The PDK used here is ASAP7 with modified .lib files: the timing, capacitance and power values were changed, while the .lef, .gds and wire RC files are unchanged. All results below are for the modified .lib, and differ from what the original PDK gives.

--- src/rtl/booth_pkg.sv ---
// Shared definitions for the sequential radix-2 Booth multiplier:
// FSM state encoding, Booth operation encoding and the Booth recoding helper.
package booth_pkg;

  typedef enum logic [1:0] {
    ST_IDLE = 2'd0,
    ST_RUN  = 2'd1,
    ST_DONE = 2'd2
  } state_e;

  typedef enum logic [1:0] {
    BOOTH_NOP = 2'd0,
    BOOTH_ADD = 2'd1,
    BOOTH_SUB = 2'd2
  } booth_op_e;

  // Radix-2 Booth recoding of {Q[0], q-1}: 01 adds M, 10 subtracts M.
  function automatic booth_op_e booth_decode(input logic [1:0] qb);
    booth_op_e op;
    case (qb)
      2'b01:   op = BOOTH_ADD;
      2'b10:   op = BOOTH_SUB;
      default: op = BOOTH_NOP;
    endcase
    return op;
  endfunction

endpackage

--- src/rtl/booth_step_w.sv ---
// One combinational radix-2 Booth step on W-bit words:
// conditional add/sub of M into A, then arithmetic shift right of {A, Q, q-1}.
// qq_i / qq_o carry {Q, q-1}; bit 0 is the Booth history bit.
module booth_step_w
  import booth_pkg::*;
#(
  parameter int W = 5
) (
  input  logic [W-1:0] a_i,
  input  logic [W-1:0] m_i,
  input  logic [W-1:0] qq_i,
  output logic [W-1:0] a_o,
  output logic [W-1:0] qq_o
);

  logic [W-1:0] sum;
  booth_op_e    op;

  // Add/subtract M (wrapping mod 2^W) and shift the concatenation right by one.
  always_comb begin
    op  = booth_decode(qq_i[1:0]);
    sum = a_i;
    case (op)
      BOOTH_ADD: sum = a_i + m_i;
      BOOTH_SUB: sum = a_i - m_i;
      default:   sum = a_i;
    endcase
    a_o  = {sum[W-1], sum[W-1:1]};
    qq_o = {sum[0], qq_i[W-1:1]};
  end

endmodule

--- src/rtl/booth_seq_mult.sv ---
// Sequential radix-2 Booth multiplier controller.
// Accepts signed operands on start in IDLE, runs WIDTH Booth steps (one per clock)
// and presents the 2*WIDTH-bit signed product with a one-cycle done pulse.
// Optional feature macro: BOOTH_ZERO_SKIP_EN -- a zero operand skips the
// iteration and goes straight to DONE with product 0.
module booth_seq_mult
  import booth_pkg::*;
#(
  parameter int WIDTH = 4
) (
  input  logic                 clk,
  input  logic                 rst,
  input  logic                 start,
  input  logic [WIDTH-1:0]     multiplicand,
  input  logic [WIDTH-1:0]     multiplier,
  output logic                 busy,
  output logic                 done,
  output logic [2*WIDTH-1:0]   product
);

  localparam int CNT_W = $clog2(WIDTH + 1);
  localparam int AW    = WIDTH + 1;

  // Handshake: start is a level request sampled only while IDLE; once accepted,
  // busy is high for exactly WIDTH cycles, then done pulses for one cycle with
  // product valid from that cycle until the next accepted start.

  state_e              state_q;
  logic [AW-1:0]       a_q;
  logic [AW-1:0]       qq_q;      // {Q, q-1}
  logic [AW-1:0]       m_q;
  logic [CNT_W-1:0]    cnt_q;
  logic                busy_q;
  logic                done_q;
  logic [2*WIDTH-1:0]  product_q;

  logic [AW-1:0]       a_d;
  logic [AW-1:0]       qq_d;
  logic                last_step;

  booth_step_w #(.W(AW)) u_step (
    .a_i  (a_q),
    .m_i  (m_q),
    .qq_i (qq_q),
    .a_o  (a_d),
    .qq_o (qq_d)
  );

  // Final step is the one taken while the counter holds WIDTH-1.
  always_comb begin
    last_step = (cnt_q == CNT_W'(WIDTH - 1));
  end

  // Control FSM with registered busy/done/product and the iteration datapath.
  always_ff @(posedge clk) begin
    if (rst) begin
      state_q   <= ST_IDLE;
      a_q       <= '0;
      qq_q      <= '0;
      m_q       <= '0;
      cnt_q     <= '0;
      busy_q    <= 1'b0;
      done_q    <= 1'b0;
      product_q <= '0;
    end else begin
      case (state_q)
        ST_IDLE: begin
          done_q <= 1'b0;
          if (start) begin
`ifdef BOOTH_ZERO_SKIP_EN
            if ((multiplicand == '0) || (multiplier == '0)) begin
              state_q   <= ST_DONE;
              done_q    <= 1'b1;
              product_q <= '0;
            end else begin
              a_q     <= '0;
              qq_q    <= {multiplier, 1'b0};
              m_q     <= {multiplicand[WIDTH-1], multiplicand};
              cnt_q   <= '0;
              busy_q  <= 1'b1;
              state_q <= ST_RUN;
            end
`else
            a_q     <= '0;
            qq_q    <= {multiplier, 1'b0};
            m_q     <= {multiplicand[WIDTH-1], multiplicand};
            cnt_q   <= '0;
            busy_q  <= 1'b1;
            state_q <= ST_RUN;
`endif
          end
        end
        ST_RUN: begin
          a_q   <= a_d;
          qq_q  <= qq_d;
          cnt_q <= cnt_q + CNT_W'(1);
          if (last_step) begin
            // Capture the product as DONE is entered so it is valid with done.
            busy_q    <= 1'b0;
            done_q    <= 1'b1;
            product_q <= {a_d[WIDTH-1:0], qq_d[WIDTH:1]};
            state_q   <= ST_DONE;
          end
        end
        ST_DONE: begin
          done_q  <= 1'b0;
          state_q <= ST_IDLE;
        end
        default: begin
          busy_q  <= 1'b0;
          done_q  <= 1'b0;
          state_q <= ST_IDLE;
        end
      endcase
    end
  end

  assign busy    = busy_q;
  assign done    = done_q;
  assign product = product_q;

endmodule

--- config.mk ---
export PLATFORM = asap7
export DESIGN_NAME = booth_seq_mult
export DESIGN_NICKNAME = d
export VERILOG_FILES = /design/src/rtl/booth_pkg.sv /design/src/rtl/booth_step_w.sv /design/src/rtl/booth_seq_mult.sv
export SDC_FILE = /design/constraint.sdc
export NUM_CORES = 1
export LEC_CHECK = 0
export ABC_AREA = 1
export BC_NLDM_LIB_FILES = /design/modified/asap7sc7p5t_AO_RVT_FF_nldm_211120.lib /design/modified/asap7sc7p5t_INVBUF_RVT_FF_nldm_220122.lib /design/modified/asap7sc7p5t_OA_RVT_FF_nldm_211120.lib /design/modified/asap7sc7p5t_SIMPLE_RVT_FF_nldm_211120.lib /design/modified/asap7sc7p5t_SEQ_RVT_FF_nldm_220123.lib
export CAP_MARGIN = 30
export CORE_ASPECT_RATIO = 1.75
export CORE_MARGIN = 1
export CORE_UTILIZATION = 40
export CORNER = BC
export CTS_CLUSTER_SIZE = 8
export DETAILED_ROUTE_END_ITERATION = 8
export DONT_BUFFER_PORTS = 1
export GPL_TIMING_DRIVEN = 1
export MAX_ROUTING_LAYER = M5
export PLACE_DENSITY = 0.64
export SETUP_SLACK_MARGIN = 15.0
export SYNTH_ARGS = -nofsm -noshare
export SYNTH_HDL_FRONTEND = slang
export SYNTH_SLANG_ARGS = --single-unit
--- constraint.sdc ---
# times in ps, capacitances in fF
create_clock -name clk -period 215 [get_ports clk]
set_clock_uncertainty 10 [all_clocks]
set_input_delay 32.25 -clock clk [delete_from_list [all_inputs] [get_ports clk]]
set_output_delay 32.25 -clock clk [all_outputs]
set_load 10 [all_outputs]
--- asap7_excerpts/config.mk ---
# Some lines of asap7/config.mk
# The design's config.mk overrides what is set with ?=.
export DONT_USE_CELLS          = *x1p*_ASAP7* *xp*_ASAP7*
export DONT_USE_CELLS          += SDF* ICG*
export IO_PLACER_H             ?= M4
export IO_PLACER_V             ?= M5
export MIN_ROUTING_LAYER       ?= M2
export MIN_CLK_ROUTING_LAYER   ?= M4
export MAX_ROUTING_LAYER       ?= M7
--- asap7_excerpts/tech.lef ---
# Some lines of asap7/lef/asap7_tech_1x_201209.lef
LAYER M1
  TYPE ROUTING ;
  DIRECTION VERTICAL ;
  PITCH 0.036 ;
  WIDTH 0.018 ;
END M1
LAYER M2
  TYPE ROUTING ;
  DIRECTION HORIZONTAL ;
  WIDTH 0.018 ;
  PITCH 0.045 0.036 ;
END M2
LAYER M3
  TYPE ROUTING ;
  DIRECTION VERTICAL ;
  PITCH 0.036 ;
  WIDTH 0.018 ;
END M3
LAYER M4
  TYPE ROUTING ;
  DIRECTION HORIZONTAL ;
  PITCH 0.048 ;
  WIDTH 0.024 ;
END M4
LAYER M5
  TYPE ROUTING ;
  DIRECTION VERTICAL ;
  PITCH 0.048 ;
  WIDTH 0.024 ;
END M5
LAYER M6
  TYPE ROUTING ;
  DIRECTION HORIZONTAL ;
  PITCH 0.064 ;
  WIDTH 0.032 ;
END M6
LAYER M7
  TYPE ROUTING ;
  DIRECTION VERTICAL ;
  PITCH 0.064 ;
  WIDTH 0.032 ;
  TYPE ROUTING ;
  DIRECTION VERTICAL ;
END M7
# Some lines of asap7/lef/asap7sc7p5t_28_R_1x_220121a.lef
SITE asap7sc7p5t
  CLASS CORE ;
  SIZE 0.054 BY 0.270 ;
END asap7sc7p5t
--- asap7_excerpts/setRC.tcl ---
# Some lines of asap7/setRC.tcl
# kohm/um and fF/um, for estimates until the routed wires are extracted.
set_layer_rc -layer M2 -resistance 4.62311E-02 -capacitance 1.84542E-01
set_layer_rc -layer M3 -resistance 3.63251E-02 -capacitance 1.53955E-01
set_layer_rc -layer M4 -resistance 2.03083E-02 -capacitance 1.89434E-01
set_layer_rc -layer M5 -resistance 1.93005E-02 -capacitance 1.71593E-01
set_layer_rc -layer M6 -resistance 1.18619E-02 -capacitance 1.76146E-01
set_layer_rc -layer M7 -resistance 1.25311E-02 -capacitance 1.47030E-01
set_wire_rc -signal -resistance 3.23151E-02 -capacitance 1.73323E-01
set_wire_rc -clock -resistance 5.13971E-02 -capacitance 1.44549E-01
--- asap7_excerpts/modified/cells.lib ---
/* modified .lib (not the original values) */
/* Excerpt of the modified library that the flow read. Cells: for some kinds of gate, the type with
   the most instances after synthesis of run 1. Some cells of the worst setup path after synthesis
   of run 1 are included. Some of that path's arcs have their delay table, with only the index
   points near the path's slews and loads. Where several tables fit an arc's edges, the slowest sets
   its delay; tables that set no delay on this path are left out. The other tables are samples, cut
   to their first index points. Units and nominal conditions, the same in each file, are given once.
   Other cells, attributes and tables are omitted. */
/* /design/modified/asap7sc7p5t_AO_RVT_FF_nldm_211120.lib (modified) */
library (asap7sc7p5t_AO_RVT_FF_nldm_211120) {
  delay_model : table_lookup;
  capacitive_load_unit (1,ff);
  leakage_power_unit : "1pW";
  time_unit : "1ps";
  voltage_unit : "1V";
  input_threshold_pct_fall : 50;
  input_threshold_pct_rise : 50;
  nom_voltage : 0.77;
  output_threshold_pct_fall : 50;
  output_threshold_pct_rise : 50;
  slew_lower_threshold_pct_fall : 10;
  slew_lower_threshold_pct_rise : 10;
  slew_upper_threshold_pct_fall : 90;
  slew_upper_threshold_pct_rise : 90;
  lu_table_template (delay_template_7x7_x1) {
    variable_1 : input_net_transition;
    variable_2 : total_output_net_capacitance;
  }
  cell (AO21x1_ASAP7_75t_R) {
    area : 0.08748;
    leakage_power () {
      value : 129.584;
    }
    pin (Y) {
      direction : output;
      function : "(A1 * A2) + (B)";
      max_capacitance : 46.08;
    }
    pin (A1) {
      direction : input;
      capacitance : 0.582808;
    }
    pin (A2) {
      direction : input;
      capacitance : 0.596123;
    }
    pin (B) {
      direction : input;
      capacitance : 0.596395;
    }
  }
  cell (AOI21x1_ASAP7_75t_R) {
    area : 0.11664;
    pin (Y) {
      direction : output;
      function : "(!A1 * !B) + (!A2 * !B)";
      max_capacitance : 23.04;
      timing () {
        related_pin : "A2";
        timing_sense : negative_unate;
        timing_type : combinational;
        cell_fall (delay_template_7x7_x1) {
          index_1 ("5, 10");
          index_2 ("1.44, 2.88, 5.76");
          values ( \
            "4.29656, 5.95832, 9.25064", \
            "4.85215, 6.5281, 9.82019" \
          );
        }
      }
    }
    pin (A1) {
      direction : input;
      capacitance : 1.1654;
    }
    pin (A2) {
      direction : input;
      capacitance : 1.02438;
    }
    pin (B) {
      direction : input;
      capacitance : 1.16712;
    }
  }
}
/* /design/modified/asap7sc7p5t_INVBUF_RVT_FF_nldm_220122.lib (modified) */
library (asap7sc7p5t_INVBUF_RVT_FF_nldm_211120) {
  lu_table_template (delay_template_7x7_x1) {
    variable_1 : input_net_transition;
    variable_2 : total_output_net_capacitance;
  }
  power_lut_template (power_template_7x7_x1) {
    variable_1 : input_transition_time;
    variable_2 : total_output_net_capacitance;
  }
  cell (BUFx2_ASAP7_75t_R) {
    area : 0.0729;
    leakage_power () {
      value : 95.6765;
    }
    pin (Y) {
      direction : output;
      function : "A";
      max_capacitance : 92.16;
      timing () {
        related_pin : "A";
        timing_sense : positive_unate;
        timing_type : combinational;
        cell_rise (delay_template_7x7_x1) {
          index_1 ("5, 10, 20");
          index_2 ("1.44, 2.88");
          values ( \
            "7.57147, 8.93602", \
            "8.48125, 9.84232", \
            "10.0935, 11.4461" \
          );
        }
      }
    }
    pin (A) {
      direction : input;
      capacitance : 0.513567;
    }
  }
  cell (INVx1_ASAP7_75t_R) {
    area : 0.04374;
    leakage_power () {
      value : 64.5801;
    }
    pin (Y) {
      direction : output;
      function : "!A";
      max_capacitance : 46.08;
      timing () {
        related_pin : "A";
        timing_sense : negative_unate;
        timing_type : combinational;
        cell_rise (delay_template_7x7_x1) {
          index_1 ("5, 10");
          index_2 ("0.72, 1.44");
          values ( \
            "3.29476, 4.54755", \
            "4.23236, 5.61434" \
          );
        }
      }
      internal_power () {
        related_pin : "A";
        rise_power (power_template_7x7_x1) {
          index_1 ("5, 10");
          index_2 ("0.72, 1.44, 2.88");
          values ( \
            "0.10928, 0.112548, 0.11523", \
            "0.105218, 0.107185, 0.109175" \
          );
        }
      }
    }
    pin (A) {
      direction : input;
      capacitance : 0.793111;
    }
  }
}
/* /design/modified/asap7sc7p5t_OA_RVT_FF_nldm_211120.lib (modified) */
library (asap7sc7p5t_OA_RVT_FF_nldm_211120) {
  lu_table_template (delay_template_7x7_x1) {
    variable_1 : input_net_transition;
    variable_2 : total_output_net_capacitance;
  }
  power_lut_template (power_template_7x7_x1) {
    variable_1 : input_transition_time;
    variable_2 : total_output_net_capacitance;
  }
  cell (OA21x2_ASAP7_75t_R) {
    area : 0.10206;
    leakage_power () {
      value : 194.165;
    }
    pin (Y) {
      direction : output;
      function : "(A1 * B) + (A2 * B)";
      max_capacitance : 92.16;
      internal_power () {
        related_pin : "B";
        when : "(!A1 * A2)";
        rise_power (power_template_7x7_x1) {
          index_1 ("5, 10");
          index_2 ("1.44, 2.88, 5.76");
          values ( \
            "0.145926, 0.152679, 0.160204", \
            "0.141961, 0.148266, 0.156191" \
          );
        }
      }
    }
    pin (A1) {
      direction : input;
      capacitance : 0.550338;
    }
    pin (A2) {
      direction : input;
      capacitance : 0.577156;
    }
    pin (B) {
      direction : input;
      capacitance : 0.566326;
    }
  }
  cell (OAI21x1_ASAP7_75t_R) {
    area : 0.11664;
    pin (Y) {
      direction : output;
      function : "(!A1 * !A2) + (!B)";
      max_capacitance : 46.08;
      timing () {
        related_pin : "B";
        timing_sense : negative_unate;
        timing_type : combinational;
        when : "(!A1 * A2)";
        cell_rise (delay_template_7x7_x1) {
          index_1 ("5, 10, 20");
          index_2 ("0.72, 1.44, 2.88");
          values ( \
            "3.7477, 4.60164, 6.28561", \
            "4.7894, 5.87432, 7.67083", \
            "6.23264, 7.70833, 10.0555" \
          );
        }
      }
    }
    pin (A1) {
      direction : input;
      capacitance : 1.1029;
    }
    pin (A2) {
      direction : input;
      capacitance : 0.960239;
    }
    pin (B) {
      direction : input;
      capacitance : 1.22721;
    }
  }
}
/* /design/modified/asap7sc7p5t_SIMPLE_RVT_FF_nldm_211120.lib (modified) */
library (asap7sc7p5t_SIMPLE_RVT_FF_nldm_250407) {
  lu_table_template (delay_template_7x7) {
    variable_1 : input_net_transition;
    variable_2 : total_output_net_capacitance;
  }
  cell (AND3x1_ASAP7_75t_R) {
    area : 0.08748;
    cell_leakage_power : 105.106;
    leakage_power () {
      value : 105.106;
    }
    pin (Y) {
      direction : output;
      function : "(A * B * C)";
      max_capacitance : 46.08;
      timing () {
        related_pin : "A";
        timing_sense : positive_unate;
        timing_type : combinational;
        cell_rise (delay_template_7x7) {
          index_1 ("5, 10");
          index_2 ("0.72, 1.44");
          values ( \
            "9.4603, 10.9978", \
            "10.2145, 11.7435" \
          );
        }
      }
    }
    pin (A) {
      direction : input;
      capacitance : 0.810119;
    }
    pin (B) {
      direction : input;
      capacitance : 0.759434;
    }
    pin (C) {
      direction : input;
      capacitance : 0.800317;
    }
  }
  cell (FAx1_ASAP7_75t_R) {
    area : 0.20412;
    cell_leakage_power : 254.502;
    leakage_power () {
      value : 254.502;
    }
    pin (CON) {
      direction : output;
      function : "(!A * !B) + (!A * !CI) + (!B * !CI)";
      max_capacitance : 46.08;
      timing () {
        related_pin : "CI";
        timing_sense : negative_unate;
        timing_type : combinational;
        when : "(!A * B)";
        cell_rise (delay_template_7x7) {
          index_1 ("5, 10, 20, 40");
          index_2 ("0.72, 1.44, 2.88");
          values ( \
            "9.43236, 12.1499, 17.4497", \
            "10.4301, 13.1653, 18.5032", \
            "12.5873, 15.3102, 20.6536", \
            "16.1263, 19.4373, 25.0986" \
          );
        }
      }
    }
    pin (SN) {
      direction : output;
      function : "(A * B * !CI) + (A * !B * CI) + (!A * B * CI) + (!A * !B * !CI)";
      max_capacitance : 46.08;
    }
    pin (A) {
      direction : input;
      capacitance : 2.6767;
    }
    pin (B) {
      direction : input;
      capacitance : 2.93699;
    }
    pin (CI) {
      direction : input;
      capacitance : 2.16319;
    }
  }
  cell (NAND2x1_ASAP7_75t_R) {
    area : 0.08748;
    cell_leakage_power : 121.218;
    leakage_power () {
      value : 121.218;
    }
    pin (Y) {
      direction : output;
      function : "(!A) + (!B)";
      max_capacitance : 46.08;
      timing () {
        related_pin : "A";
        timing_sense : negative_unate;
        timing_type : combinational;
        cell_rise (delay_template_7x7) {
          index_1 ("5, 10, 20");
          index_2 ("0.72, 1.44");
          values ( \
            "6.04885, 7.61062", \
            "7.3273, 8.8984", \
            "9.58955, 11.4589" \
          );
        }
      }
    }
    pin (A) {
      direction : input;
      capacitance : 1.30557;
    }
    pin (B) {
      direction : input;
      capacitance : 1.30747;
    }
  }
  cell (NOR2x1_ASAP7_75t_R) {
    area : 0.08748;
    cell_leakage_power : 53.6713;
    leakage_power () {
      value : 53.6713;
    }
    pin (Y) {
      direction : output;
      function : "(!A * !B)";
      max_capacitance : 46.08;
      timing () {
        related_pin : "B";
        timing_sense : negative_unate;
        timing_type : combinational;
        cell_fall (delay_template_7x7) {
          index_1 ("10, 20");
          index_2 ("0.72, 1.44, 2.88");
          values ( \
            "5.60405, 7.16713, 9.93757", \
            "6.96013, 9.02694, 12.3321" \
          );
        }
      }
    }
    pin (A) {
      direction : input;
      capacitance : 1.19838;
    }
    pin (B) {
      direction : input;
      capacitance : 1.21461;
    }
  }
  cell (OR3x2_ASAP7_75t_R) {
    area : 0.10206;
    cell_leakage_power : 135.598;
    leakage_power () {
      value : 135.598;
    }
    pin (Y) {
      direction : output;
      function : "(A) + (B) + (C)";
      max_capacitance : 92.16;
      timing () {
        related_pin : "A";
        timing_sense : positive_unate;
        timing_type : combinational;
        cell_rise (delay_template_7x7) {
          index_1 ("5, 10, 20");
          index_2 ("1.44, 2.88");
          values ( \
            "6.71124, 8.00638", \
            "7.602, 8.89581", \
            "9.0277, 10.3399" \
          );
        }
      }
    }
    pin (A) {
      direction : input;
      capacitance : 0.608751;
    }
    pin (B) {
      direction : input;
      capacitance : 0.570215;
    }
    pin (C) {
      direction : input;
      capacitance : 0.598369;
    }
  }
  cell (XOR2x2_ASAP7_75t_R) {
    area : 0.16038;
    cell_leakage_power : 149.834;
    leakage_power () {
      value : 149.834;
    }
    pin (Y) {
      direction : output;
      function : "(A * !B) + (!A * B)";
      max_capacitance : 92.16;
      timing () {
        related_pin : "A";
        timing_sense : positive_unate;
        timing_type : combinational;
        when : "!B";
        cell_fall (delay_template_7x7) {
          index_1 ("5, 10, 20");
          index_2 ("1.44, 2.88, 5.76");
          values ( \
            "11.0619, 12.5827, 15.0825", \
            "11.9679, 13.4874, 15.9862", \
            "13.8477, 15.3592, 17.8562" \
          );
        }
      }
      timing () {
        related_pin : "A";
        timing_sense : non_unate;
        timing_type : combinational;
        cell_fall (delay_template_7x7) {
          index_1 ("5, 10, 20, 40");
          index_2 ("1.44, 2.88, 5.76, 11.52");
          values ( \
            "11.0619, 12.5827, 15.0825, 19.4257", \
            "11.9679, 13.4874, 15.9862, 20.3341", \
            "13.8477, 15.3592, 17.8562, 22.2012", \
            "17.0279, 18.586, 21.1239, 25.4846" \
          );
        }
      }
    }
    pin (A) {
      direction : input;
      capacitance : 1.2647;
    }
    pin (B) {
      direction : input;
      capacitance : 1.37381;
    }
  }
}
/* /design/modified/asap7sc7p5t_SEQ_RVT_FF_nldm_220123.lib (modified) */
library (asap7sc7p5t_SEQ_RVT_FF_nldm_220123) {
  lu_table_template (delay_template_7x7) {
    variable_1 : input_net_transition;
    variable_2 : total_output_net_capacitance;
  }
  power_lut_template (passive_power_template_7x1) {
    variable_1 : input_transition_time;
  }
  cell (DFFHQNx1_ASAP7_75t_R) {
    area : 0.2916;
    leakage_power () {
      value : 153.712;
    }
    pin (QN) {
      direction : output;
      function : "IQN";
      max_capacitance : 46.08;
      timing () {
        related_pin : "CLK";
        timing_sense : non_unate;
        timing_type : rising_edge;
        cell_rise (delay_template_7x7) {
          index_1 ("5, 10, 20");
          index_2 ("1.44, 2.88, 5.76");
          values ( \
            "23.3643, 26.7957, 32.5392", \
            "24.3302, 27.7655, 33.5219", \
            "25.9718, 29.4025, 35.1469" \
          );
        }
      }
    }
    pin (CLK) {
      direction : input;
      capacitance : 0.480249;
      internal_power () {
        when : "(!D * !QN)";
        fall_power (passive_power_template_7x1) {
          index_1 ("5, 10");
          values ( \
            "0.671543, 0.666122" \
          );
        }
      }
    }
    pin (D) {
      direction : input;
      capacitance : 0.571642;
    }
    ff (IQN,IQNN) {
      clocked_on : "CLK";
      next_state : "!D";
    }
  }
}
The following results are with the modified .lib, not the original.
# Cells and area after synthesis of run 1, for the excerpt's cell types
# synth_cells_by_type
cell_type,n,area_um2
INVx1,42,1.837
OA21x2,29,2.960
DFFHQNx1,28,8.165
NOR2x1,11,0.962
AND3x1,10,0.875
AO21x1,10,0.875
AOI21x1,9,1.050
XOR2x2,5,0.802
NAND2x1,3,0.262
BUFx2,3,0.219
FAx1,2,0.408
OAI21x1,2,0.233
OR3x2,1,0.102
types not in the excerpt (11),21,2.449
all cells,176,21.199

# Cell delays on the worst setup path before layout of run 1
# OpenSTA, ideal clock, no wires.
# synth_launch
kind,register to register
launch_clk_at_ps,0.0
# synth_path_arcs
cell_type,arc,edge_in_out,input_slew_ps,fanout,load_cap_fF,arc_delay_ps
DFFHQNx1,CLK -> QN,rise -> rise,0.0,4,4.95,29.9
INVx2,A -> Y,rise -> fall,23.6,2,1.74,5.1
NOR2x1,B -> Y,fall -> rise,6.1,3,3.00,9.8
NOR2x1,B -> Y,rise -> fall,17.0,1,1.26,8.0
XOR2x2,A -> Y,fall -> fall,8.7,1,2.94,13.3
FAx1,B -> CON,fall -> rise,7.2,3,3.26,20.2
INVx1,A -> Y,rise -> fall,36.6,1,2.16,9.8
FAx1,CI -> CON,fall -> rise,12.1,2,2.25,16.6
AOI21x1,A1 -> Y,rise -> fall,29.0,1,1.23,7.0
OAI21x1,B -> Y,fall -> rise,8.6,1,1.17,5.1
XOR2x2,A -> Y,rise -> fall,13.5,2,1.82,13.0
INVx1,A -> Y,fall -> rise,5.7,1,1.02,4.0
AOI21x1,A2 -> Y,rise -> fall,5.2,1,1.53,4.4
INVx2,A -> Y,fall -> rise,8.1,1,0.57,2.9
# synth_capture
t_arrival_ps,149.2
t_required_ps,195.8
setup_slack_ps,46.6

The following results are with the modified .lib, not the original.
==> load_flow_metrics.sql, run 1 <==
INSERT INTO impl_metrics (metric_group, metric, value, unit) VALUES
('outcome', 'outcome', 'finished clean', ''),
('worst_setup_path', 'reg2reg_setup_slack', '40', 'ps'),
('synth', 'count_of_cell_types_in_the_netlist', '24', ''),
('layout', 'share_of_layout_cells_above_drive_strength_1', '28.25', '%'),
('clock_network', 'tritoncts.num_buffers', '3', ''),
('placement', 'post_place_setup_slack', '38.31', 'ps'),
('layout', 'multiInputGateArea', '10.72', 'um2'),
('synth', 'synth_top_flop_cell', 'DFFHQNx1', ''),
('clock_network', 'max-clock-path-buffers', '2', ''),
('sta', 'grt_setup_unrepaired', 'no', ''),
('synth', 'postSynth.asyncResetShare', '0', '%'),
('worst_setup_path', 'path_max_fanout', '4', ''),
('routing', 'wl_per_cell', '1.470', 'um'),
('worst_setup_path', 'critical_path.startpoint', 'qq_q[0]$_SDFFE_PP0P_', ''),
('sta', 'setup_viol', '0', ''),
('sta', 'timing.hold.ws', '2.864', 'ps'),
('clock_network', 'post_cts.repair.setup_buffers', '0', ''),
('global_route', 'grt_pass1_vias', '1378', ''),
('routing', 'drt_iter0_drc', '16', ''),
('layout', 'n_fill_cell', '287', ''),
('synth', 'post_synth_xor_area_fraction', '5.365', '%'),
('worst_setup_path', 'worst_path_required_time', '224', 'ps'),
('placement', 'portBuffers', '0', ''),
('worst_setup_path', 'worstSetupEndpointType', 'flip-flop', ''),
('clock_network', 'cts_htree_levels', '1', ''),
('placement', 'routability_congestion_estimate_from_global_placement', '0.5098', ''),
('flow_run', 'maxCapViolations', '0', ''),
('global_route', 'globalRoute.busiestLayer', 'M3', ''),
('power_and_ir_drop', 'post-layout-total-power', '0.3858', 'mW'),
('synth', 'synth-seq-cells', '28', ''),
('worst_setup_path', 'worst_r2r_path_depth', '13', ''),
('sta', 'timing.final.ws_setup', '40.05', 'ps'),
('clock_network', 'clockRootBuffer', 'BUFx2', ''),
('synth', 'sequential_to_total_area_share_from_yosys_stat', '38.51', '%'),
('layout', 'layout.nets', '191', ''),
('worst_setup_path', 'path_cells', 'INVx2 -> NOR2x1 -> NOR2x1 -> XOR2x2 -> FAx1 -> INVx1 -> FAx1 -> AOI21x1 -> OAI21x1 -> XOR2x2 -> INVx1 -> AOI21x1 -> INVx2', ''),
('synth', 'top_cells_by_area_synth', 'DFFHQNx1 (39%), OA21x2 (14%), INVx1 (8.7%)', ''),
('synth', 'mappedNetlistNets', '189', ''),
('sta', 'final_hold_viol_count', '0', ''),
('synth', 'cells_after_synth', '176', ''),
('die', 'core_area', '51.54', 'um2'),
('worst_setup_path', 'slowest_stage', 'DFFHQNx1', ''),
('synth', 'synth_compound_area_share', '29.71', '%'),
('synth', 'synth-simple-area-share', '13.55', '%'),
('clock_network', 'worst_skew_pair.late_latency', '23', 'ps'),
('worst_setup_path', 'critical_path_class', 'flip-flop to flip-flop', ''),
('worst_setup_path', 'timing.critical_path.arrival', '184', 'ps'),
('sta', 'timing_worst_slew_pin_value', '73.59', 'ps'),
('layout', 'area_growth_syn_to_layout', '9.630', '%'),
('power_and_ir_drop', 'max-vdd-ir-drop', '6558', 'uV'),
('power_and_ir_drop', 'cellLeakagePower', '19.05', 'nW'),
('global_route', 'grt_first_pass_wirelength', '621', 'um'),
('clock_network', 'numClockSinks', '28', ''),
('routing', 'antenna_violating_nets_post_route', '0', ''),
('min_path', 'timing.hold.worst.class', 'input port to flip-flop', ''),
('synth', 'netlist.area_leader.share', '38.51', '%'),
('synth', 'cell_type_contributing_the_most_total_cell_area_after_synthesis', 'DFFHQNx1', ''),
('synth', 'synth_commonest_cells', 'INVx1 (42), OA21x2 (29), DFFHQNx1 (28), NOR2x1 (11)', ''),
('placement', 'placed_cells', '242', ''),
('synth', 'synthMostInstantiatedCell', 'INVx1', ''),
('worst_setup_path', 'path_depth', '13', ''),
('die', 'placementRows', '35', ''),
('sta', 'summed_negative_setup_slack_over_all_endpoints', '0', 'ps'),
('sta', 'max-slew-margin-rel', '77.00', '%'),
('sta', 'final.min_clock_period', '174.9', 'ps'),
('global_route', 'largest_net_degree_at_the_start_of_global_routing', '25', ''),
('routing', 'total_detailed_routing_wirelength', '363', 'um'),
('worst_setup_path', 'r2r_end', 'a_q[2]$_SDFFE_PP0P_', ''),
('worst_setup_path', 'cpLargestDelayFamily', 'adder cells', ''),
('die', 'initial_utilization', '41.13', '%'),
('clock_network', 'cts_tree', 'built', '');
[layer usage]
| metal | wire length (um) | part of all wire [%] |
|---|---|---|
| M2 | 122 | 34 |
| M3 | 199 | 55 |
| M4 | 13 | 3.6 |
| M5 | 28 | 7.7 |
| M6 | 0 | 0 |
| M7 | 0 | 0 |
[flip-flops by register name (all words and copies together) (netlist names)]
signal	flops
m_q	4
a_q	4
qq_q	5
cnt_q	3
state_q	2
busy	1
product	8
done	1
[metrics by stage]
stage	instance area, um2	utilization [%]
after detailed placement	22.88	44.38
after global routing	23.24	45.09
after CTS	23.24	45.09
final	23.24	45.09
after floorplan	21.20	-
after global placement	22.88	44.38
[worst reg2reg max path: cells and delay by family (launching register included)]
kind	cells	stage delay, ps
compound gates	3	18
xor+xnor	2	28
simple gates	2	19
fa+ha+maj	2	39
flops	1	34
buf+inv	4	23
[placed cells by master, fill, tap and decap left out]
| cell | n |
|---|---|
| OA21x2 | 29 |
| AO21x1 | 10 |
| AND2x2 | 6 |
| AND3x1 | 10 |
| XNOR2x2 | 1 |
| NOR2x1 | 11 |
| AO221x1 | 1 |
| AOI21x1 | 9 |
| XOR2x1 | 1 |
| INVx3 | 1 |
| XOR2x2 | 5 |
| NAND2x1 | 3 |
| INVx2 | 2 |
| AND2x4 | 1 |
| AOI211x1 | 1 |
| OAI21x1 | 2 |
| DFFHQNx1 | 28 |
| AO22x1 | 1 |
| AOI22x1 | 1 |
| BUFx2 | 4 |
| OR3x2 | 1 |
| FAx1 | 2 |
| INVx1 | 42 |
| AO32x1 | 5 |
[area by class of cell]
type                            count  share of cell area [%]
Clock inverter                      1                  0.3137
Multi-Input combinational cell    100                   46.11
Tap cell                           70                   8.783
Inverter                           44                   8.407
Clock buffer                        3                  0.9410
Sequential cell                    28                   35.13
Timing Repair Buffer                1                  0.3137
[what timing repair did]
action	4_1_cts	5_1_grt
endpoints found under the hold margin	2	0
hold buffers	1	0
endpoints found under the setup margin	0	0
[logic make-up after synthesis]
| kind of cell | Yosys count |
|---|---|
| compound gates | 59 |
| flops | 28 |
| buf+inv | 48 |
| fa+ha+maj | 2 |
| simple gates | 32 |
| xor+xnor | 7 |
[where the power goes]
part	internal [mW]	switching, mW	leakage (nW)
Clock	0.0229	0.0596	0.240
Combinational	0.0413	0.0635	14.1
Sequential	0.190	0.00860	4.66
Total	0.254	0.132	19.1
[worst min path at each step]
| stage | startpoint | to | slack [ps] | depth (start not counted) |
|---|---|---|---|---|
| final | multiplicand[3] | m_q[3]$_SDFFE_PP0P_ | 3 | 1 |
| after floorplan | product[6]$_SDFFE_PP0P_ | product[6]$_SDFFE_PP0P_ | 15 | 2 |
| after CTS | multiplicand[2] | m_q[2]$_SDFFE_PP0P_ | 3 | 1 |
| after detailed placement | product[7]$_SDFFE_PP0P_ | product[7]$_SDFFE_PP0P_ | 16 | 2 |
| after global routing | multiplicand[3] | m_q[3]$_SDFFE_PP0P_ | 2 | 1 |
| after global placement | product[7]$_SDFFE_PP0P_ | product[7]$_SDFFE_PP0P_ | 16 | 2 |
No activity file was read; power rests on OpenSTA's default activity.
==> run 2, diff against run 1 <==
==> constraint.sdc (replaced) <==
# times in ps, capacitances in fF
create_clock -name clk -period 175 [get_ports clk]
set_clock_uncertainty 10 [all_clocks]
set_input_delay 26.25 -clock clk [delete_from_list [all_inputs] [get_ports clk]]
set_output_delay 26.25 -clock clk [all_outputs]
set_load 10 [all_outputs]
The following results are with the modified .lib, not the original.
==> run 2 against run 1 <==
Die area unchanged. Global-route usage decreased by 0.26 points. Sequential cell count unchanged. Register-to-register slack got worse by 20 ps. Sequential power increased by 22%. Critical path depth unchanged. Via count increased by 3.6%. Combinational power increased by 38%. Design area increased by 4.8%. Utilization increased by 2.2 points.
==> load_flow_metrics.sql, run 2 (synthesized netlist as in run 1, its figures left out) <==
INSERT INTO impl_metrics (metric_group, metric, value, unit) VALUES
('outcome', 'outcome', 'finished clean', ''),
('routing', 'total_detailed_routing_wirelength', '358', 'um'),
('routing', 'detailedRoute.firstPassIterationCount', '3', ''),
('sta', 'grt_setup_unrepaired', 'no', ''),
('layout', 'n_fill_cell', '265', ''),
('clock_network', 'numClockSinks', '28', ''),
('die', 'num_io_pins', '21', ''),
('placement', 'portBuffers', '0', ''),
('worst_setup_path', 'path_cells', 'INVx2 -> NOR2x2 -> NOR2x1 -> XOR2x2 -> FAx1 -> INVx1 -> FAx1 -> AOI21x1 -> OAI21x1 -> XOR2x2 -> INVx1 -> AOI21x1 -> INVx2', ''),
('layout', 'layout.nets', '204', ''),
('worst_setup_path', 'start_kind', 'flip-flop', ''),
('die', 'die-width', '7.503', 'um'),
('power_and_ir_drop', 'max-vdd-ir-drop', '5408', 'uV'),
('worst_setup_path', 'cp_num_buf_inv', '4', ''),
('routing', 'num_vias', '1383', ''),
('sta', 'final_hold_viol_count', '0', ''),
('worst_setup_path', 'path_max_fanout', '2', ''),
('routing', 'drt_iter0_drc', '7', ''),
('sta', 'max-slew-margin-rel', '85.62', '%'),
('routing', 'antenna_violating_nets_post_route', '0', ''),
('die', 'die_area', '87.26', 'um2'),
('global_route', 'grt_util_m4', '1.813', '%'),
('clock_network', 'max-clock-path-buffers', '2', ''),
('routing', 'detailed_route_drc_error_count', '0', ''),
('sta', 'summed_negative_setup_slack_over_all_endpoints', '0', 'ps'),
('die', 'initial_utilization', '41.13', '%'),
('sta', 'timing_worst_slew_pin_value', '46.01', 'ps'),
('die', 'placementRows', '35', ''),
('min_path', 'timing.hold.worst.class', 'input port to flip-flop', ''),
('global_route', 'grt_first_pass_wirelength', '595', 'um'),
('flow_run', 'maxCapViolations', '0', ''),
('worst_setup_path', 'critical-path-max-stage-delay', '29', 'ps'),
('routing', 'routed_via_density', '5.319', ''),
('worst_setup_path', 'cpLargestDelayFamily', 'flip-flops', ''),
('layout', 'largest_register_ffs', '8', ''),
('layout', 'antenna-diode-count', '0', ''),
('sta', 'final.min_clock_period', '155.3', 'ps'),
('sta', 'setup_viol', '0', ''),
('die', 'die-height', '11.63', 'um'),
('sta', 'report.final.slew_viol_count', '0', ''),
('worst_setup_path', 'reg2reg_setup_slack', '20', 'ps'),
('global_route', 'globalRoutem2Util', '8.914', '%'),
('clock_network', 'clockRootBuffer', 'BUFx2', ''),
('power_and_ir_drop', 'power_density', '19980', 'nW/um2'),
('worst_setup_path', 'worstSetupEndpointType', 'flip-flop', ''),
('sta', 'fmax', '6437', 'MHz'),
('worst_setup_path', 'timing.critical_path.arrival', '163', 'ps'),
('clock_network', 'cts_tree', 'built', ''),
('global_route', 'globalRoute.busiestLayer', 'M3', ''),
('placement', 'routability_congestion_estimate_from_global_placement', '0.5344', ''),
('layout', 'commonest_cells_after_routing_fill_and_taps_aside', 'INVx1 (42), OA21x2 (29), DFFHQNx1 (27)', ''),
('global_route', 'largest_net_degree_at_the_start_of_global_routing', '17', ''),
('worst_setup_path', 'slowest_stage', 'DFFHQNx2', ''),
('global_route', 'grt_util_all_layers', '6.770', '%'),
('clock_network', 'worst_skew_pair.late_latency', '22', 'ps'),
('power_and_ir_drop', 'post-layout-total-power', '0.4869', 'mW'),
('worst_setup_path', 'critical_path_class', 'flip-flop to flip-flop', ''),
('sta', 'period_share', '88.77', '%'),
('worst_setup_path', 'worst_path_required_time', '183', 'ps'),
('die', 'core_area', '51.54', 'um2'),
('placement', 'hpwl', '298.7', 'um'),
('routing', 'wl_per_cell', '1.377', 'um'),
('global_route', 'globalRoutem3Util', '12.49', '%'),
('clock_network', 'cts_htree_levels', '1', ''),
('global_route', 'grt_pass1_vias', '1398', ''),
('layout', 'layout.cells.most_common', 'INVx1', ''),
('clock_network', 'clk_transition_reported_paths', '21', 'ps'),
('clock_network', 'tritoncts.num_buffers', '3', ''),
('layout', 'share_of_layout_cells_above_drive_strength_1', '34.21', '%'),
('power_and_ir_drop', 'cellLeakagePower', '20.15', 'nW'),
('global_route', 'global_route.overflow_total', '0', ''),
('layout', 'area_growth_syn_to_layout', '14.93', '%');
## run 2: changes by cell type in the layout (fill, tap and decap cells not counted)
| cell | change |
|---|---|
| BUFx3 | +7 |
| NOR2x1 | -1 |
| DFFHQNx2 | +1 |
| BUFx2 | +6 |
| DFFHQNx1 | -1 |
| NOR2x2 | +1 |
## run 2: where the power goes
| part | internal (mW) | total, mW | switching, mW |
|---|---|---|---|
| Sequential | 0.233 | 0.242 | 0.00847 |
| Clock | 0.0281 | 0.100 | 0.0721 |
| Combinational | 0.0624 | 0.145 | 0.0824 |
## run 2: worst register-to-register path: stages (launching register included)
cell	delay [ps]
DFFHQNx2	29
INVx2	6
NOR2x2	6
NOR2x1	7
XOR2x2	16
FAx1	11
INVx1	10
FAx1	15
AOI21x1	8
OAI21x1	8
XOR2x2	13
INVx1	4
AOI21x1	5
INVx2	3
## run 2: through the flow
step	util (%)	hold WS, ps	std cells	instance area (um2)	setup WS, ps
detailed placement	44.92	16.44	245	23.15	10.69
global route	47.27	1.497	260	24.36	14.67
CTS	46.51	0.5350	256	23.97	17.46
floorplan	-	15.41	176	21.21	9.025
finish	47.27	2.753	260	24.36	19.65
global placement	44.92	16.23	245	23.15	14.66
## run 2: per-layer routing
layer	part of all wire [%]	wire length, um
M7	0	0
M6	0	0
M5	3.1	11
M4	6.1	22
M3	57	205
M2	33	119
## run 2: path summary, 6_finish.rpt
kind                                           endpoint  cells past startpoint                     from
worst max-delay path                a_q[2]$_SDFFE_PP0P_                     13     qq_q[0]$_SDFFE_PP0P_
worst min register to register  product[6]$_SDFFE_PP0P_                      2  product[6]$_SDFFE_PP0P_
worst min-delay path               qq_q[2]$_SDFFE_PP0P_                      2                    start
worst max register to register      a_q[2]$_SDFFE_PP0P_                     13     qq_q[0]$_SDFFE_PP0P_
## run 2: final cells by class
type                            instances  area [um2]  area share [%]
Clock buffer                            3      0.2187          0.8977
Clock inverter                          1     0.07290          0.2992
Inverter                               44       1.954           8.019
Multi-Input combinational cell        100       10.77           44.22
Sequential cell                        28       8.179           33.57
Tap cell                               70       2.041           8.378
Timing Repair Buffer                   14       1.123           4.608
## run 2: timing repair
item                                   CTS  global route
hold buffers                             6             1
setup buffers                            1             3
resized for setup                        0             1
endpoints found under the hold margin    7             1
setup endpoints to repair                1             1
pin swaps                                0             3
==> run 3, diff against run 2 <==
--- a/config.mk
+++ b/config.mk
@@ -17,7 +17,7 @@
 export DONT_BUFFER_PORTS = 1
 export GPL_TIMING_DRIVEN = 1
 export MAX_ROUTING_LAYER = M5
-export PLACE_DENSITY = 0.64
+export PLACE_DENSITY = 0.57
 export SETUP_SLACK_MARGIN = 15.0
 export SYNTH_ARGS = -nofsm -noshare
 export SYNTH_HDL_FRONTEND = slang
The following results are with the modified .lib, not the original.
==> run 3 against run 2 <==
Setup slack better by 0.95 ps. Clock-buffer cell count up 1. Register-to-register slack about the same. Non-clock buffer count up 1. Critical path depth unchanged. Worst hold slack better by 0.58 ps. Final cell count up 0.38%. Via count up 1.4%. Sequential share of layout area down 0.18 points. Sequential cell count unchanged. Critical path type unchanged. Highest routed layer unchanged.
==> load_flow_metrics.sql, run 3 (synthesized netlist as in run 1, its figures left out) <==
INSERT INTO impl_metrics (metric_group, metric, value, unit) VALUES
('worst_setup_path', 'path_cells', 'INVx2 -> NOR2x2 -> NOR2x1 -> XOR2x2 -> FAx1 -> INVx1 -> FAx1 -> AOI21x1 -> OAI21x1 -> XOR2x2 -> INVx1 -> AOI21x1 -> INVx2', ''),
('worst_setup_path', 'worstSetupEndpointType', 'flip-flop', ''),
('power_and_ir_drop', 'seq_power_share', '49.0', '%'),
('sta', 'period_share', '88.22', '%'),
('worst_setup_path', 'path_max_fanout', '2', ''),
('worst_setup_path', 'cp_num_buf_inv', '4', ''),
('placement', 'portBuffers', '0', ''),
('placement', 'dpl-instance-area', '23.15', 'um2'),
('global_route', 'grt_util_all_layers', '7.021', '%'),
('sta', 'report.final.slew_viol_count', '0', ''),
('die', 'placementRows', '35', ''),
('sta', 'setup_viol', '0', ''),
('layout', 'share_of_layout_cells_above_drive_strength_1', '34.55', '%'),
('placement', 'routability_congestion_estimate_from_global_placement', '0.5557', ''),
('routing', 'total_detailed_routing_wirelength', '360', 'um'),
('worst_setup_path', 'start_kind', 'flip-flop', ''),
('sta', 'grt_setup_unrepaired', 'no', ''),
('worst_setup_path', 'cpLargestDelayFamily', 'flip-flops', ''),
('clock_network', 'max-clock-path-buffers', '2', ''),
('power_and_ir_drop', 'cellInternalPower', '0.3378', 'mW'),
('die', 'die-height', '11.63', 'um'),
('die', 'die-width', '7.503', 'um'),
('clock_network', 'clk_transition_reported_paths', '20', 'ps'),
('power_and_ir_drop', 'power.share.clock', '21.7', '%'),
('power_and_ir_drop', 'power.share.combinational', '29.3', '%'),
('sta', 'summed_negative_setup_slack_over_all_endpoints', '0', 'ps'),
('die', 'core_area', '51.54', 'um2'),
('min_path', 'timing.hold.worst.class', 'input port to flip-flop', ''),
('flow_run', 'maxCapViolations', '0', ''),
('worst_setup_path', 'critical_path_class', 'flip-flop to flip-flop', ''),
('layout', 'antenna-diode-count', '0', ''),
('clock_network', 'tritoncts.num_buffers', '3', ''),
('routing', 'antenna_violating_nets_post_route', '0', ''),
('power_and_ir_drop', 'cellLeakagePower', '20.26', 'nW'),
('layout', 'area_growth_syn_to_layout', '15.55', '%'),
('die', 'initial_utilization', '41.13', '%'),
('power_and_ir_drop', 'power_density', '20200', 'nW/um2'),
('worst_setup_path', 'slowest_stage', 'DFFHQNx2', ''),
('global_route', 'grt_pass1_vias', '1417', ''),
('power_and_ir_drop', 'net_switching_component_of_the_power', '0.1570', 'mW'),
('layout', 'largest_register_ffs', '8', ''),
('power_and_ir_drop', 'max-vdd-ir-drop', '8513', 'uV'),
('layout', 'layout.nets', '205', ''),
('global_route', 'global_route.overflow_total', '0', ''),
('clock_network', 'clockRootBuffer', 'BUFx2', ''),
('placement', 'hpwl', '298.7', 'um'),
('global_route', 'grt_first_pass_wirelength', '621', 'um'),
('clock_network', 'worst_skew_pair.late_latency', '22', 'ps'),
('layout', 'layout.cells.most_common', 'INVx1', ''),
('die', 'num_io_pins', '21', ''),
('layout', 'final_design_area_no_fill', '24.49', 'um2'),
('routing', 'detailedRoute.firstPassIterationCount', '3', ''),
('routing', 'wl_per_cell', '1.379', 'um'),
('routing', 'routed_via_density', '5.375', ''),
('power_and_ir_drop', 'switching_share', '31.73', '%'),
('clock_network', 'numClockSinks', '28', ''),
('worst_setup_path', 'critical-path-max-stage-delay', '29', 'ps'),
('worst_setup_path', 'worst_path_required_time', '181', 'ps'),
('layout', 'commonest_cells_after_routing_fill_and_taps_aside', 'INVx1 (42), OA21x2 (29), DFFHQNx1 (27)', ''),
('sta', 'timing_worst_slew_pin_value', '47.80', 'ps'),
('worst_setup_path', 'reg2reg_setup_slack', '21', 'ps'),
('sta', 'final_hold_viol_count', '0', ''),
('clock_network', 'cts_tree', 'built', ''),
('outcome', 'outcome', 'finished clean', ''),
('die', 'die_area', '87.26', 'um2'),
('sta', 'max-slew-margin-rel', '85.06', '%'),
('clock_network', 'cts_htree_levels', '1', ''),
('sta', 'fmax', '6477', 'MHz'),
('routing', 'num_vias', '1403', ''),
('routing', 'detailed_route_drc_error_count', '0', ''),
('routing', 'drt_iter0_drc', '31', ''),
('sta', 'final.min_clock_period', '154.4', 'ps'),
('global_route', 'largest_net_degree_at_the_start_of_global_routing', '16', ''),
('worst_setup_path', 'timing.critical_path.arrival', '161', 'ps');
## run 3: path summary, 6_finish.rpt
kind / endpoint / cells after the start / startpoint
worst min-delay path: qq_q[2]$_SDFFE_PP0P_ / 2 / start
worst min register to register: product[7]$_SDFFE_PP0P_ / 2 / product[7]$_SDFFE_PP0P_
worst max register to register: a_q[2]$_SDFFE_PP0P_ / 13 / qq_q[0]$_SDFFE_PP0P_
worst max-delay path: a_q[2]$_SDFFE_PP0P_ / 13 / qq_q[0]$_SDFFE_PP0P_
## run 3: timing repair
item                       in CTS  in global routing
cloned                          0                  0
setup buffers                   1                  4
hold buffers                    6                  1
hold endpoints to repair        7                  1
pin swaps                       0                  3
setup endpoints to repair       1                  1
gates resized for setup         0                  1
## run 3: power groups by stage
| stage | Sequential, mW | Combinational [mW] | Clock, mW |
|---|---|---|---|
| 2_1_floorplan | 0.250 | 0.122 | 0 |
| 3_3_place_gp | 0.251 | 0.133 | 0 |
| 3_5_place_dp | 0.251 | 0.134 | 0 |
| 4_1_cts | 0.243 | 0.138 | 0.111 |
| 5_1_grt | 0.243 | 0.153 | 0.117 |
| 6_report | 0.243 | 0.145 | 0.107 |
## run 3: layer usage
| metal | share of wire [%] | vias up | wire length (um) | GRT usage (%) |
|---|---|---|---|---|
| M1 | - | 589 | - | - |
| M4 | 5.3 | 16 | 19 | 1.069 |
| M6 | 0 | 0 | 0 | - |
| M3 | 57 | 51 | 204 | 12.56 |
| M7 | 0 | - | 0 | - |
| M5 | 3.3 | 0 | 12 | 1.640 |
| M2 | 34 | 747 | 124 | 10.55 |
## run 3: stage by stage
| step | worst slack, ps | power, mW | hold slack, ps | utilization, % | instances |
|---|---|---|---|---|---|
| global route | 15.14 | 0.5128 | 1.926 | 47.52 | 261 |
| floorplan | 9.025 | 0.3716 | 15.41 | - | 176 |
| global placement | 14.62 | 0.3840 | 16.22 | 44.92 | 245 |
| detailed placement | 11.51 | 0.3852 | 16.77 | 44.92 | 245 |
| CTS | 17.54 | 0.4921 | 1.202 | 46.59 | 256 |
| finish | 20.61 | 0.4949 | 3.335 | 47.52 | 261 |
## run 3: cell type report
| type | instances | area (um2) |
|---|---|---|
| fill | 282 | 27.05 |
| timing repair buffer | 15 | 1.210 |
| inverter | 44 | 1.954 |
| clock buffer | 4 | 0.3353 |
| multi-input combinational | 100 | 10.77 |
| tap | 70 | 2.041 |
| sequential | 28 | 8.179 |
## run 3: worst reg2reg max path, stage delays in order (launching register included)
cell and delay [ps]:
DFFHQNx2 29, INVx2 6, NOR2x2 6, NOR2x1 7, XOR2x2 16, FAx1 11
INVx1 10, FAx1 15, AOI21x1 7, OAI21x1 8, XOR2x2 13, INVx1 4
AOI21x1 5, INVx2 3
